<file path="src/rtl/spi_xfer_core.sv">
// spi_xfer_core: byte-frame SPI shift engine with std/dual/quad lanes,
// programmable CPOL/CPHA, bit order and SCK divider.
module spi_xfer_core #(
    parameter int NSS_NUM = 4,
    parameter int DIV_W   = 8
) (
    input  logic               clk_i,
    input  logic               rst_n_i,
    input  logic               cpol_i,
    input  logic               cpha_i,
    input  logic               lsb_i,
    input  logic [1:0]         mode_i,
    input  logic               rxonly_i,
    input  logic [DIV_W-1:0]   div_i,
    input  logic [NSS_NUM-1:0] nss_sel_i,
    input  logic               tx_valid_i,
    output logic               tx_ready_o,
    input  logic [7:0]         tx_data_i,
    input  logic               tx_last_i,
    output logic               rx_valid_o,
    output logic [7:0]         rx_data_o,
    output logic               busy_o,
    output logic               done_o,
    output logic               spi_sck_o,
    output logic [NSS_NUM-1:0] spi_nss_o,
    output logic [3:0]         spi_io_en_o,
    output logic [3:0]         spi_io_out_o,
    input  logic [3:0]         spi_io_in_i
);

    typedef enum logic [2:0] {
        ST_IDLE,
        ST_SETUP,
        ST_SHIFT,
        ST_HOLD,
        ST_WAIT
    } state_t;

    state_t state;
    state_t state_next;

    logic             cpol_q;
    logic             cpha_q;
    logic             lsb_q;
    logic [1:0]       mode_q;
    logic [DIV_W-1:0] div_q;
    logic             last_q;
    logic [DIV_W-1:0] cnt;
    logic [3:0]       half_idx;
    logic [7:0]       tx_sh;
    logic [7:0]       rx_sh;

    logic       hs;
    logic       half_end;
    logic [1:0] mode_in;
    logic [3:0] last_half;
    logic [3:0] event_idx;
    logic       sck_event;
    logic       shift_end;
    logic       frame_end;
    logic       lead_evt;
    logic       do_sample;
    logic       do_drive;

    // Lane group presented on io_out for the current shift register content.
    function automatic logic [3:0] tx_group(input logic [7:0] sh, input logic [1:0] mode,
                                            input logic lsb);
        logic [3:0] g;
        g = 4'b0000;
        case (mode)
            2'd1:    g = {2'b00, (lsb ? sh[1:0] : sh[7:6])};
            2'd2:    g = lsb ? sh[3:0] : sh[7:4];
            default: g = {3'b000, (lsb ? sh[0] : sh[7])};
        endcase
        return g;
    endfunction

    // Drop the group just presented and line up the next one.
    function automatic logic [7:0] tx_shift(input logic [7:0] sh, input logic [1:0] mode,
                                            input logic lsb);
        logic [7:0] r;
        r = sh;
        case (mode)
            2'd1:    r = lsb ? {2'b00, sh[7:2]} : {sh[5:0], 2'b00};
            2'd2:    r = lsb ? {4'b0000, sh[7:4]} : {sh[3:0], 4'b0000};
            default: r = lsb ? {1'b0, sh[7:1]} : {sh[6:0], 1'b0};
        endcase
        return r;
    endfunction

    // Merge one sampled lane group into the receive byte; std receives on io1.
    function automatic logic [7:0] rx_insert(input logic [7:0] rx, input logic [3:0] io,
                                             input logic [1:0] mode, input logic lsb);
        logic [7:0] r;
        r = rx;
        case (mode)
            2'd1:    r = lsb ? {io[1:0], rx[7:2]} : {rx[5:0], io[1:0]};
            2'd2:    r = lsb ? {io[3:0], rx[7:4]} : {rx[3:0], io[3:0]};
            default: r = lsb ? {io[1], rx[7:1]} : {rx[6:0], io[1]};
        endcase
        return r;
    endfunction

    // Output-enable pattern for a frame; rxonly only applies to dual/quad.
    function automatic logic [3:0] lane_en(input logic [1:0] mode, input logic rxonly);
        logic [3:0] e;
        case (mode)
            2'd1:    e = rxonly ? 4'b0000 : 4'b0011;
            2'd2:    e = rxonly ? 4'b0000 : 4'b1111;
            default: e = 4'b0001;
        endcase
        return e;
    endfunction

    assign mode_in    = (mode_i == 2'd3) ? 2'd0 : mode_i;
    assign tx_ready_o = (state == ST_IDLE) || (state == ST_WAIT);
    assign hs         = tx_valid_i && tx_ready_o;
    assign busy_o     = (state != ST_IDLE);
    assign half_end   = (cnt == '0);
    assign lead_evt   = ~event_idx[0];
    assign do_sample  = sck_event && (cpha_q ? ~lead_evt : lead_evt);
    assign do_drive   = sck_event && (cpha_q ? lead_evt
                                             : (~lead_evt && (event_idx != last_half)));

    // State register.
    always_ff @(posedge clk_i or negedge rst_n_i) begin
        if (!rst_n_i) begin
            state <= ST_IDLE;
        end else begin
            state <= state_next;
        end
    end

    // Next-state logic and the per-half-period SCK edge strobes.
    always_comb begin
        state_next = state;
        sck_event  = 1'b0;
        shift_end  = 1'b0;
        frame_end  = 1'b0;
        event_idx  = half_idx + 4'd1;
        case (mode_q)
            2'd1:    last_half = 4'd7;
            2'd2:    last_half = 4'd3;
            default: last_half = 4'd15;
        endcase
        case (state)
            ST_IDLE: begin
                if (hs) state_next = ST_SETUP;
            end
            ST_SETUP: begin
                if (half_end) begin
                    state_next = ST_SHIFT;
                    sck_event  = 1'b1;
                    event_idx  = 4'd0;
                end
            end
            ST_SHIFT: begin
                if (half_end) begin
                    if (half_idx == last_half) begin
                        state_next = ST_HOLD;
                        shift_end  = 1'b1;
                    end else begin
                        sck_event = 1'b1;
                    end
                end
            end
            ST_HOLD: begin
                if (half_end) begin
                    frame_end  = 1'b1;
                    state_next = last_q ? ST_IDLE : ST_WAIT;
                end
            end
            ST_WAIT: begin
                if (hs) state_next = ST_SETUP;
            end
            default: state_next = ST_IDLE;
        endcase
    end

    // Datapath: config latch, divider, SCK, shift registers and pin outputs.
    always_ff @(posedge clk_i or negedge rst_n_i) begin
        if (!rst_n_i) begin
            cpol_q       <= 1'b0;
            cpha_q       <= 1'b0;
            lsb_q        <= 1'b0;
            mode_q       <= 2'd0;
            div_q        <= '0;
            last_q       <= 1'b0;
            cnt          <= '0;
            half_idx     <= 4'd0;
            tx_sh        <= 8'h00;
            rx_sh        <= 8'h00;
            rx_valid_o   <= 1'b0;
            rx_data_o    <= 8'h00;
            done_o       <= 1'b0;
            spi_sck_o    <= 1'b0;
            spi_nss_o    <= {NSS_NUM{1'b1}};
            spi_io_en_o  <= 4'b0000;
            spi_io_out_o <= 4'b0000;
        end else begin
            rx_valid_o <= 1'b0;
            done_o     <= 1'b0;
            if (tx_ready_o) begin
                spi_sck_o <= ((state == ST_WAIT) && !hs) ? cpol_q : cpol_i;
            end
            if (hs) begin
                cpol_q      <= cpol_i;
                cpha_q      <= cpha_i;
                lsb_q       <= lsb_i;
                mode_q      <= mode_in;
                div_q       <= div_i;
                last_q      <= tx_last_i;
                cnt         <= div_i;
                rx_sh       <= 8'h00;
                spi_io_en_o <= lane_en(mode_in, rxonly_i);
                if (cpha_i) begin
                    tx_sh        <= tx_data_i;
                    spi_io_out_o <= 4'b0000;
                end else begin
                    tx_sh        <= tx_shift(tx_data_i, mode_in, lsb_i);
                    spi_io_out_o <= tx_group(tx_data_i, mode_in, lsb_i);
                end
                if (state == ST_IDLE) begin
                    spi_nss_o <= ~nss_sel_i;
                end
            end
            if ((state == ST_SETUP) || (state == ST_SHIFT) || (state == ST_HOLD)) begin
                cnt <= half_end ? div_q : cnt - 1'b1;
            end
            if ((state == ST_SETUP) && half_end) begin
                half_idx <= 4'd0;
            end else if (sck_event) begin
                half_idx <= half_idx + 4'd1;
            end
            if (sck_event) begin
                spi_sck_o <= ~spi_sck_o;
            end
            if (do_drive) begin
                spi_io_out_o <= tx_group(tx_sh, mode_q, lsb_q);
                tx_sh        <= tx_shift(tx_sh, mode_q, lsb_q);
            end
            if (do_sample) begin
                rx_sh <= rx_insert(rx_sh, spi_io_in_i, mode_q, lsb_q);
            end
            if (shift_end) begin
                spi_io_en_o  <= 4'b0000;
                spi_io_out_o <= 4'b0000;
            end
            if (frame_end) begin
                rx_valid_o <= 1'b1;
                rx_data_o  <= rx_sh;
                if (last_q) begin
                    spi_nss_o <= {NSS_NUM{1'b1}};
                    done_o    <= 1'b1;
                end
            end
        end
    end

endmodule
</file>
<file path="config.mk">
export PLATFORM = asap7
export DESIGN_NAME = spi_xfer_core
export DESIGN_NICKNAME = d
export VERILOG_FILES = /design/src/rtl/spi_xfer_core.sv
export SDC_FILE = /design/constraint.sdc
export NUM_CORES = 1
export LEC_CHECK = 0
export BUFFER_PORTS_ARGS = -buffer_cell BUFx2_ASAP7_75t_R
export CORE_ASPECT_RATIO = 0.6
export CORE_MARGIN = 1.5
export CORE_UTILIZATION = 50
export CORNER = TC
export CTS_BUF_LIST = BUFx8_ASAP7_75t_R
export CTS_CLUSTER_DIAMETER = 10
export CTS_CLUSTER_SIZE = 25
export DETAILED_ROUTE_END_ITERATION = 16
export GPL_ROUTABILITY_DRIVEN = 0
export GPL_TIMING_DRIVEN = 0
export MAX_ROUTING_LAYER = M5
export PLACE_DENSITY_LB_ADDON = 0.25
export SYNTH_ARGS = -nofsm -noshare
export SYNTH_HDL_FRONTEND = slang
export SYNTH_SLANG_ARGS = --single-unit
export TNS_END_PERCENT = 100
</file>
<file path="constraint.sdc">
# times in ps, capacitances in fF
create_clock -name clk_i -period 330 [get_ports clk_i]
set_input_delay 49.5 -clock clk_i [delete_from_list [all_inputs] [get_ports clk_i]]
set_output_delay 49.5 -clock clk_i [all_outputs]
set_load 5 [all_outputs]
</file>
==> impl_metrics.csv, run 1 <==
group,metric,value,unit
run_status,status,"complete, no violations",
synthesis,ys_ff_latch,67,
global_route,grt_usage,12.1,%
placed_design,place_area,81.5,um^2
layout,nets,746,
worst_setup_path,startpoint_type,"flop",
power,p_per_area,18200,nW/um^2
synthesis,syn_inst,562,
timing,hold_viol_final,0,
die,row_count,34,
layout,diodes,0,
clock_tree,cts_made_buffers,9,
drt,drt-initial-drc-count,188,
synthesis,async_reset_ff_share,100,%
synthesis,syn_area_per_cell,0.129,um^2
clock_tree,clk_path_buf_depth,2,
worst_setup_path,crit_chain,"AND4x2, BUFx3, AND2x2, AO221x1, AND4x2, BUFx6f, OA211x2, AO211x2",
synthesis,yosysSeqAreaShare,35.0,%
drt,vias,6155,
global_route,grtUsagem3,16.0,%
worst_setup_path,slowest_stage,"DFFASRHQNx1",
layout,fin_util,60.3,%
drt,ant_nets,0,
timing,slew_headroom,64.6,%
clock_tree,clk_transition_reported_paths,17,ps
run,max_cap_viol_count,0,
worst_setup_path,cp.arrival,363,ps
timing,fin_crit_sh,99.1,%
synthesis,syn_area,72.5,um^2
power,p_sw_share,42.6,%
timing,skew,3.61,ps
drt,via_per_inst,7.85,
drt,wl_per_cell,2.26,um
power,p_sw,0.000664,W
global_route,grt_overflow,0,
worst_setup_path,cp_top_family,"simple AND/OR/NAND/NOR gates",
clock_tree,clock_latency,54,ps
timing,finalSetupTns,0,ps
power,p_comb_share,59.8,%
timing,timing.hold.ws,7.31,ps
layout,drive_gt1_share,35.8,%
synthesis,synth_top_area_share,35.0,%
clock_tree,hold_buffers,0,
synthesis,synthFlopType,"DFFASRHQNx1",
layout,fin_cells,784,
power,peakVddDrop,5.45,mV
synthesis,synth_area_leaders,"DFFASRHQNx1 (35%), AO21x1 (7.6%), OA21x2 (6.2%)",
die,initial_core_util,51.0,%
layout,syn_to_final_growth,18.3,%
worst_setup_path,slowest_delay,65,ps
timing,tightest_slew,113,ps
timing,period_needed,327,ps
global_route,grt_util_m2,24.9,%
placed_design,io_buffers,57,
worst_setup_path,r2r-start,"cnt[4]",
drt,dr.pass1.iters,4,
die,die_h,12.3,um
worst_setup_path,required,366,ps
global_route,grt_max_degree,68,
min_path,hold_path.class,"in2async",
worst_setup_path,r2r_setup_slack,3,ps
synthesis,ys_warn_count,1,
timing,rsz0062_at_grt,"true",
worst_setup_path,reg2regPathDepth,8,
synthesis,yosysTopAreaCell,"DFFASRHQNx1",
global_route,grt_pass1_vias,5344,
clock_tree,ctsRootBufferMaster,"BUFx8",
worst_setup_path,r2r_end,"tx_sh[4]",
worst_setup_path,crit_path_max_fanout,9,
timing,max_freq,3.06,GHz
worst_setup_path,worstSetupPathType,"reg2reg",
placed_design,dp_cells,753,
timing,drv_slew,0,
timing,setup_viol,0,
clock_tree,htree_num_levels,3,
power,internal_power,0.000894,W
global_route,grt_pass1_wl,2760,um
die,dieWidth,18.5,um
power,power.leakage,66.6,nW
synthesis,yosysMostFrequentCell,"INVx1",
die,ios,59,
global_route,m4_usage,2.87,%
worst_setup_path,worstPathBufferInverterCount,2,
power,p_seq_share,27.4,%
power,clkPwrFrac,12.8,%
layout,final_design_area_no_fill,85.8,um^2
synthesis,ys_top_cells_by_count,"INVx1 (68), DFFASRHQNx1 (67), AO21x1 (63)",
global_route,busiest_layer,"M2",
die,coreArea,142,um^2
drt,totalWireLength,1770,um
worst_setup_path,cp-end-kind,"flop",
clock_tree,cts_sinks,67,
placed_design,hpwl,1340,um
drt,drc,0,
clock_tree,cts_tree,"done",
die,die-area,229,um^2
synthesis,ys_types,41,
worst_setup_path,crit_top_cell,"AND4x2",
==> stage by stage <==
step / total power (W) / worst slack [ps]
floorplan: 0.00117 / 1.52
global placement: 0.00130 / -22.6
detailed placement: 0.00131 / -26.0
CTS: 0.00154 / 0.441
global route: 0.00161 / -0.876
finish: 0.00156 / 2.88
==> metal layers <==
layer,up-vias,wire length [um]
M1,2225,-
M2,3307,711
M3,578,753
M4,45,264
M5,0,42
M6,0,0
M7,-,0
==> power groups by stage <==
stage / sequential [W] / clock, W / combinational (W)
after floorplan: 0.000425 / 0 / 0.000742
final: 0.000427 / 0.000200 / 0.000932
after global routing: 0.000433 / 0.000209 / 0.000967
after CTS: 0.000427 / 0.000201 / 0.000911
after detailed placement: 0.000439 / 0 / 0.000874
after global placement: 0.000437 / 0 / 0.000867
==> layout make-up <==
cell class | count | area (um^2)
multi-input cells | 386 | 40.6
repair buffers | 74 | 6.11
inverters | 69 | 3.06
plain buffers | 38 | 3.40
clock buffers | 9 | 1.57
flip-flops and latches | 67 | 25.4
tie cells | 67 | 2.93
well taps | 68 | 1.98
fillers | 778 | 56.5
clock inverters | 6 | 0.700
==> sequential cells by signal (all words and copies together) (netlist names) <==
signal,flops
cpol_q,1
done_o,1
rx_data_o,8
rx_valid_o,1
mode_q,2
spi_nss_o,4
div_q,8
state,3
spi_io_out_o,4
rx_sh,8
tx_sh,8
cnt,8
spi_sck_o,1
half_idx,4
lsb_q,1
spi_io_en_o,3
last_q,1
cpha_q,1
==> what timing repair did <==
| action | in CTS | in global routing |
|---|---|---|
| endpoints found under the setup margin | 20 | 11 |
| pin swaps | 5 | 4 |
| resized for setup | 1 | 4 |
| setup buffers | 10 | 5 |
==> layout by cell type (no fill, tap or decap), types with 2 or more instances in the layout <==
| cell type | Yosys | final |
|---|---|---|
| OR3x1 | 16 | 16 |
| AO32x1 | 17 | 17 |
| OR4x1 | 5 | 5 |
| AND4x1 | 8 | 8 |
| BUFx8 | 0 | 9 |
| AO21x1 | 63 | 63 |
| AND2x2 | 32 | 32 |
| OAI21x1 | 20 | 20 |
| AOI22x1 | 2 | 2 |
| OR5x1 | 2 | 2 |
| TIEHIx1 | 1 | 67 |
| INVx1 | 68 | 66 |
| BUFx3 | 4 | 19 |
| NOR2x1 | 24 | 23 |
| AOI21x1 | 8 | 8 |
| AOI211x1 | 4 | 4 |
| OA211x2 | 20 | 20 |
| BUFx2 | 26 | 82 |
| XOR2x2 | 2 | 2 |
| AND4x2 | 3 | 3 |
| DFFASRHQNx1 | 67 | 67 |
| AO22x1 | 6 | 6 |
| AND3x1 | 22 | 22 |
| INVx3 | 0 | 4 |
| AO211x2 | 3 | 3 |
| NAND3x1 | 2 | 2 |
| INVx2 | 1 | 3 |
| OA21x2 | 44 | 44 |
| AO222x2 | 2 | 2 |
| OR4x2 | 3 | 3 |
| AO221x1 | 16 | 16 |
| NAND2x1 | 44 | 43 |
| OR2x2 | 4 | 4 |
| XNOR2x2 | 7 | 7 |
| BUFx6f | 8 | 8 |
==> cell families (layout without fill, tap and decap cells) <==
logic type             count (synthesis)  after routing  share of synthesized area, %
AO/OA/AOI/OAI                        209            209                          32.4
AND/OR/NAND/NOR                      167            167                          21.3
buffers and inverters                108            196                          9.05
flip-flops                            67             67                          35.0
XOR/XNOR                              10             10                          2.23
other                                  1             67                        0.0603
==> worst max-delay path by stage <==
stage	from	end	slack, ps	cells after the start
2_1_floorplan	cnt[0]	tx_sh[2]	2	7
3_5_place_dp	cnt[0]	rx_sh[3]	-26	8
5_1_grt	cnt[7]	tx_sh[4]	-0.9	8
4_1_cts	cnt[5]	half_idx[3]	0.4	8
6_report	cnt[4]	tx_sh[4]	3	8
3_3_place_gp	cnt[0]	rx_sh[3]	-23	8
(Power assumes the default switching activity.)
==> run 2, diff against run 1 <==
--- a/config.mk
+++ b/config.mk
@@ -19,4 +19,5 @@
 export MAX_ROUTING_LAYER = M5
 export PLACE_DENSITY_LB_ADDON = 0.25
+export REMOVE_ABC_BUFFERS = 1
 export SYNTH_ARGS = -nofsm -noshare
 export SYNTH_HDL_FRONTEND = slang
==> constraint.sdc (replaced) <==
# times in ps, capacitances in fF
create_clock -name clk_i -period 330 [get_ports clk_i]
set_input_delay 16.5 -clock clk_i [delete_from_list [all_inputs] [get_ports clk_i]]
set_output_delay 16.5 -clock clk_i [all_outputs]
set_load 5 [all_outputs]
==> run 2 against run 1 <==
The flow now finishes with violations (setup timing). Design area increased by 2.5%. Clock power increased by 6%. Sequential cell count unchanged. Register-to-register slack got worse by 6 ps. Sequential share of layout area decreased by 0.72 points. Global-route usage decreased by 0.21 points. Critical path depth unchanged. Combinational power increased by 0.5%. Routed wire length decreased by 0.34%. Core utilization increased by 1.5 points.
==> impl_metrics.csv, run 2 (synthesized netlist as in run 1, its figures left out) <==
group,metric,value,unit
clock_tree,cts_sinks,67,
timing,drv_slew,0,
drt,totalWireLength,1760,um
clock_tree,clock_latency,54,ps
global_route,grt_max_degree,68,
drt,drc,0,
worst_setup_path,slowest_delay,70,ps
timing,finalSetupTns,-5.60,ps
die,initial_core_util,51.0,%
timing,fin_crit_sh,101,%
timing,max_freq,3.00,GHz
layout,fillCellCount,753,
min_path,whs_path_depth,3,
layout,layout_commonest_cell,"BUFx2",
run,max_cap_viol_count,0,
layout,nets,761,
clock_tree,htree_num_levels,3,
worst_setup_path,r2r_end,"spi_io_out_o[2]",
clock_tree,cts_tree,"done",
worst_setup_path,slowest_stage,"DFFASRHQNx1",
worst_setup_path,r2r_setup_slack,-3,ps
die,ios,59,
worst_setup_path,startpoint_type,"flop",
global_route,grt_pass1_vias,5397,
timing,skew,3.23,ps
worst_setup_path,crit_chain,"AND4x2, BUFx6f, AND2x4, AO221x1, AND4x2, NOR2x2, BUFx6f, AO221x1",
layout,drive_gt1_share,37.4,%
power,internal_power,0.000919,W
layout,syn_to_final_growth,21.3,%
power,peakVddDrop,4.66,mV
global_route,grt_pass1_wl,2740,um
clock_tree,cts_made_buffers,9,
power,p_comb_share,59.2,%
power,p_per_area,18000,nW/um^2
worst_setup_path,r2r-start,"cnt[0]",
drt,wl_per_cell,2.21,um
worst_setup_path,worstSetupPathType,"reg2reg",
timing,slew_headroom,59.8,%
timing,period_needed,333,ps
die,row_count,34,
drt,vias,6231,
worst_setup_path,cp.arrival,381,ps
die,die_h,12.3,um
worst_setup_path,cp-end-kind,"flop",
drt,via_per_inst,7.79,
run_status,violations,"setup timing",
run_status,status,"finished, violations left",
min_path,hold_path.class,"in2reg",
power,p_seq_share,27.4,%
placed_design,io_buffers,58,
placed_design,hpwl,1160,um
worst_setup_path,required,378,ps
drt,drt-initial-drc-count,178,
worst_setup_path,reg2regPathDepth,8,
clock_tree,clk_transition_reported_paths,17,ps
power,clkPwrFrac,13.4,%
die,coreArea,142,um^2
timing,tightest_slew,129,ps
clock_tree,ctsRootBufferMaster,"BUFx8",
worst_setup_path,crit_path_max_fanout,7,
timing,hold_viol_final,0,
layout,final_design_area_no_fill,87.9,um^2
timing,setup_viol,2,
worst_setup_path,cp_top_family,"simple AND/OR/NAND/NOR gates",
die,dieWidth,18.5,um
worst_setup_path,worstPathBufferInverterCount,2,
global_route,grt_usage,11.9,%
power,power,0.00158,W
power,p_sw,0.000663,W
timing,setup_slack,-3.13,ps
drt,ant_nets,0,
min_path,worstHoldEndpoint,"div_q[4]",
layout,diodes,0,
power,power.leakage,70.8,nW
placed_design,place_area,79.0,um^2
min_path,hold_start,"div_i[4]",
layout,final_cell_mix,"BUFx2 (76), DFFASRHQNx1 (67), TIEHIx1 (67)",
die,die-area,229,um^2
power,p_sw_share,41.9,%
timing,rsz0062_at_grt,"true",
clock_tree,clk_path_buf_depth,2,
drt,dr.pass1.iters,4,
global_route,grt_overflow,0,
placed_design,dp_slack,-140,ps
[run 2: changes by cell type in the layout (fill, tap and decap cells not counted), sizes merged]
cell / delta
NAND2: +1
INV: +1
AND4: +1
BUF: +14
CKINVDC: -1
[run 2: worst reg2reg max path, stage by stage (launching register included)]
cell and delay [ps]:
DFFASRHQNx1 70, AND4x2 49, BUFx6f 23, AND2x4 21, AO221x1 33, AND4x2 52, NOR2x2 21, BUFx6f 24
AO221x1 34
[run 2: routing by layer]
metal,vias up,routed length (um),global-route usage [%]
M4,55,203,2.45
M7,-,0,-
M5,0,55,2.11
M3,486,793,16.5
M2,3430,711,23.7
M6,0,0,-
M1,2260,-,-
[run 2: layout make-up]
| class | count | area [um^2] | share of cell area (%) |
|---|---|---|---|
| Clock buffer | 10 | 1.75 | 1.99 |
| Clock inverter | 6 | 0.481 | 0.547 |
| Sequential cell | 67 | 25.4 | 28.9 |
| Timing Repair Buffer | 125 | 11.1 | 12.7 |
| Tie cell | 67 | 2.93 | 3.33 |
| Tap cell | 68 | 1.98 | 2.26 |
| Multi-Input combinational cell | 388 | 41.2 | 46.8 |
| Inverter | 69 | 3.06 | 3.48 |
[run 2: repair_timing]
item,in CTS,in global routing
setup buffers,30,12
endpoints found under the hold margin,15,23
resized for setup,11,3
pin swaps,10,7
endpoints found under the setup margin,41,20
hold buffers,13,5
cloned,2,0
[run 2: worst max-delay path by stage]
stage,start,endpoint,slack (ps),depth (start not counted)
2_1_floorplan,lsb_q,rx_sh[5],-159,6
3_3_place_gp,lsb_q,rx_sh[5],-225,6
3_5_place_dp,mode_q[0],spi_io_out_o[3],-140,6
4_1_cts,cnt[0],spi_io_out_o[3],-6,7
5_1_grt,cnt[0],spi_io_out_o[3],-10,8
6_report,cnt[0],spi_io_out_o[2],-3,8
[run 2: power groups by stage]
stage	Combinational (W)	Clock [W]	Sequential, W
floorplan	0.000663	0	0.000466
global placement	0.000775	0	0.000484
detailed placement	0.000811	0	0.000468
CTS	0.000897	0.000212	0.000434
global route	0.000975	0.000221	0.000439
finish	0.000937	0.000212	0.000433
[run 2: through the flow]
step	hold slack (ps)	utilization, %	cells
6_report	2.42	61.8	800
5_1_grt	0.700	61.8	800
4_1_cts	0.664	60.2	781
3_5_place_dp	41.4	55.5	720
3_3_place_gp	41.3	54.9	715
2_1_floorplan	-10.2	-	589
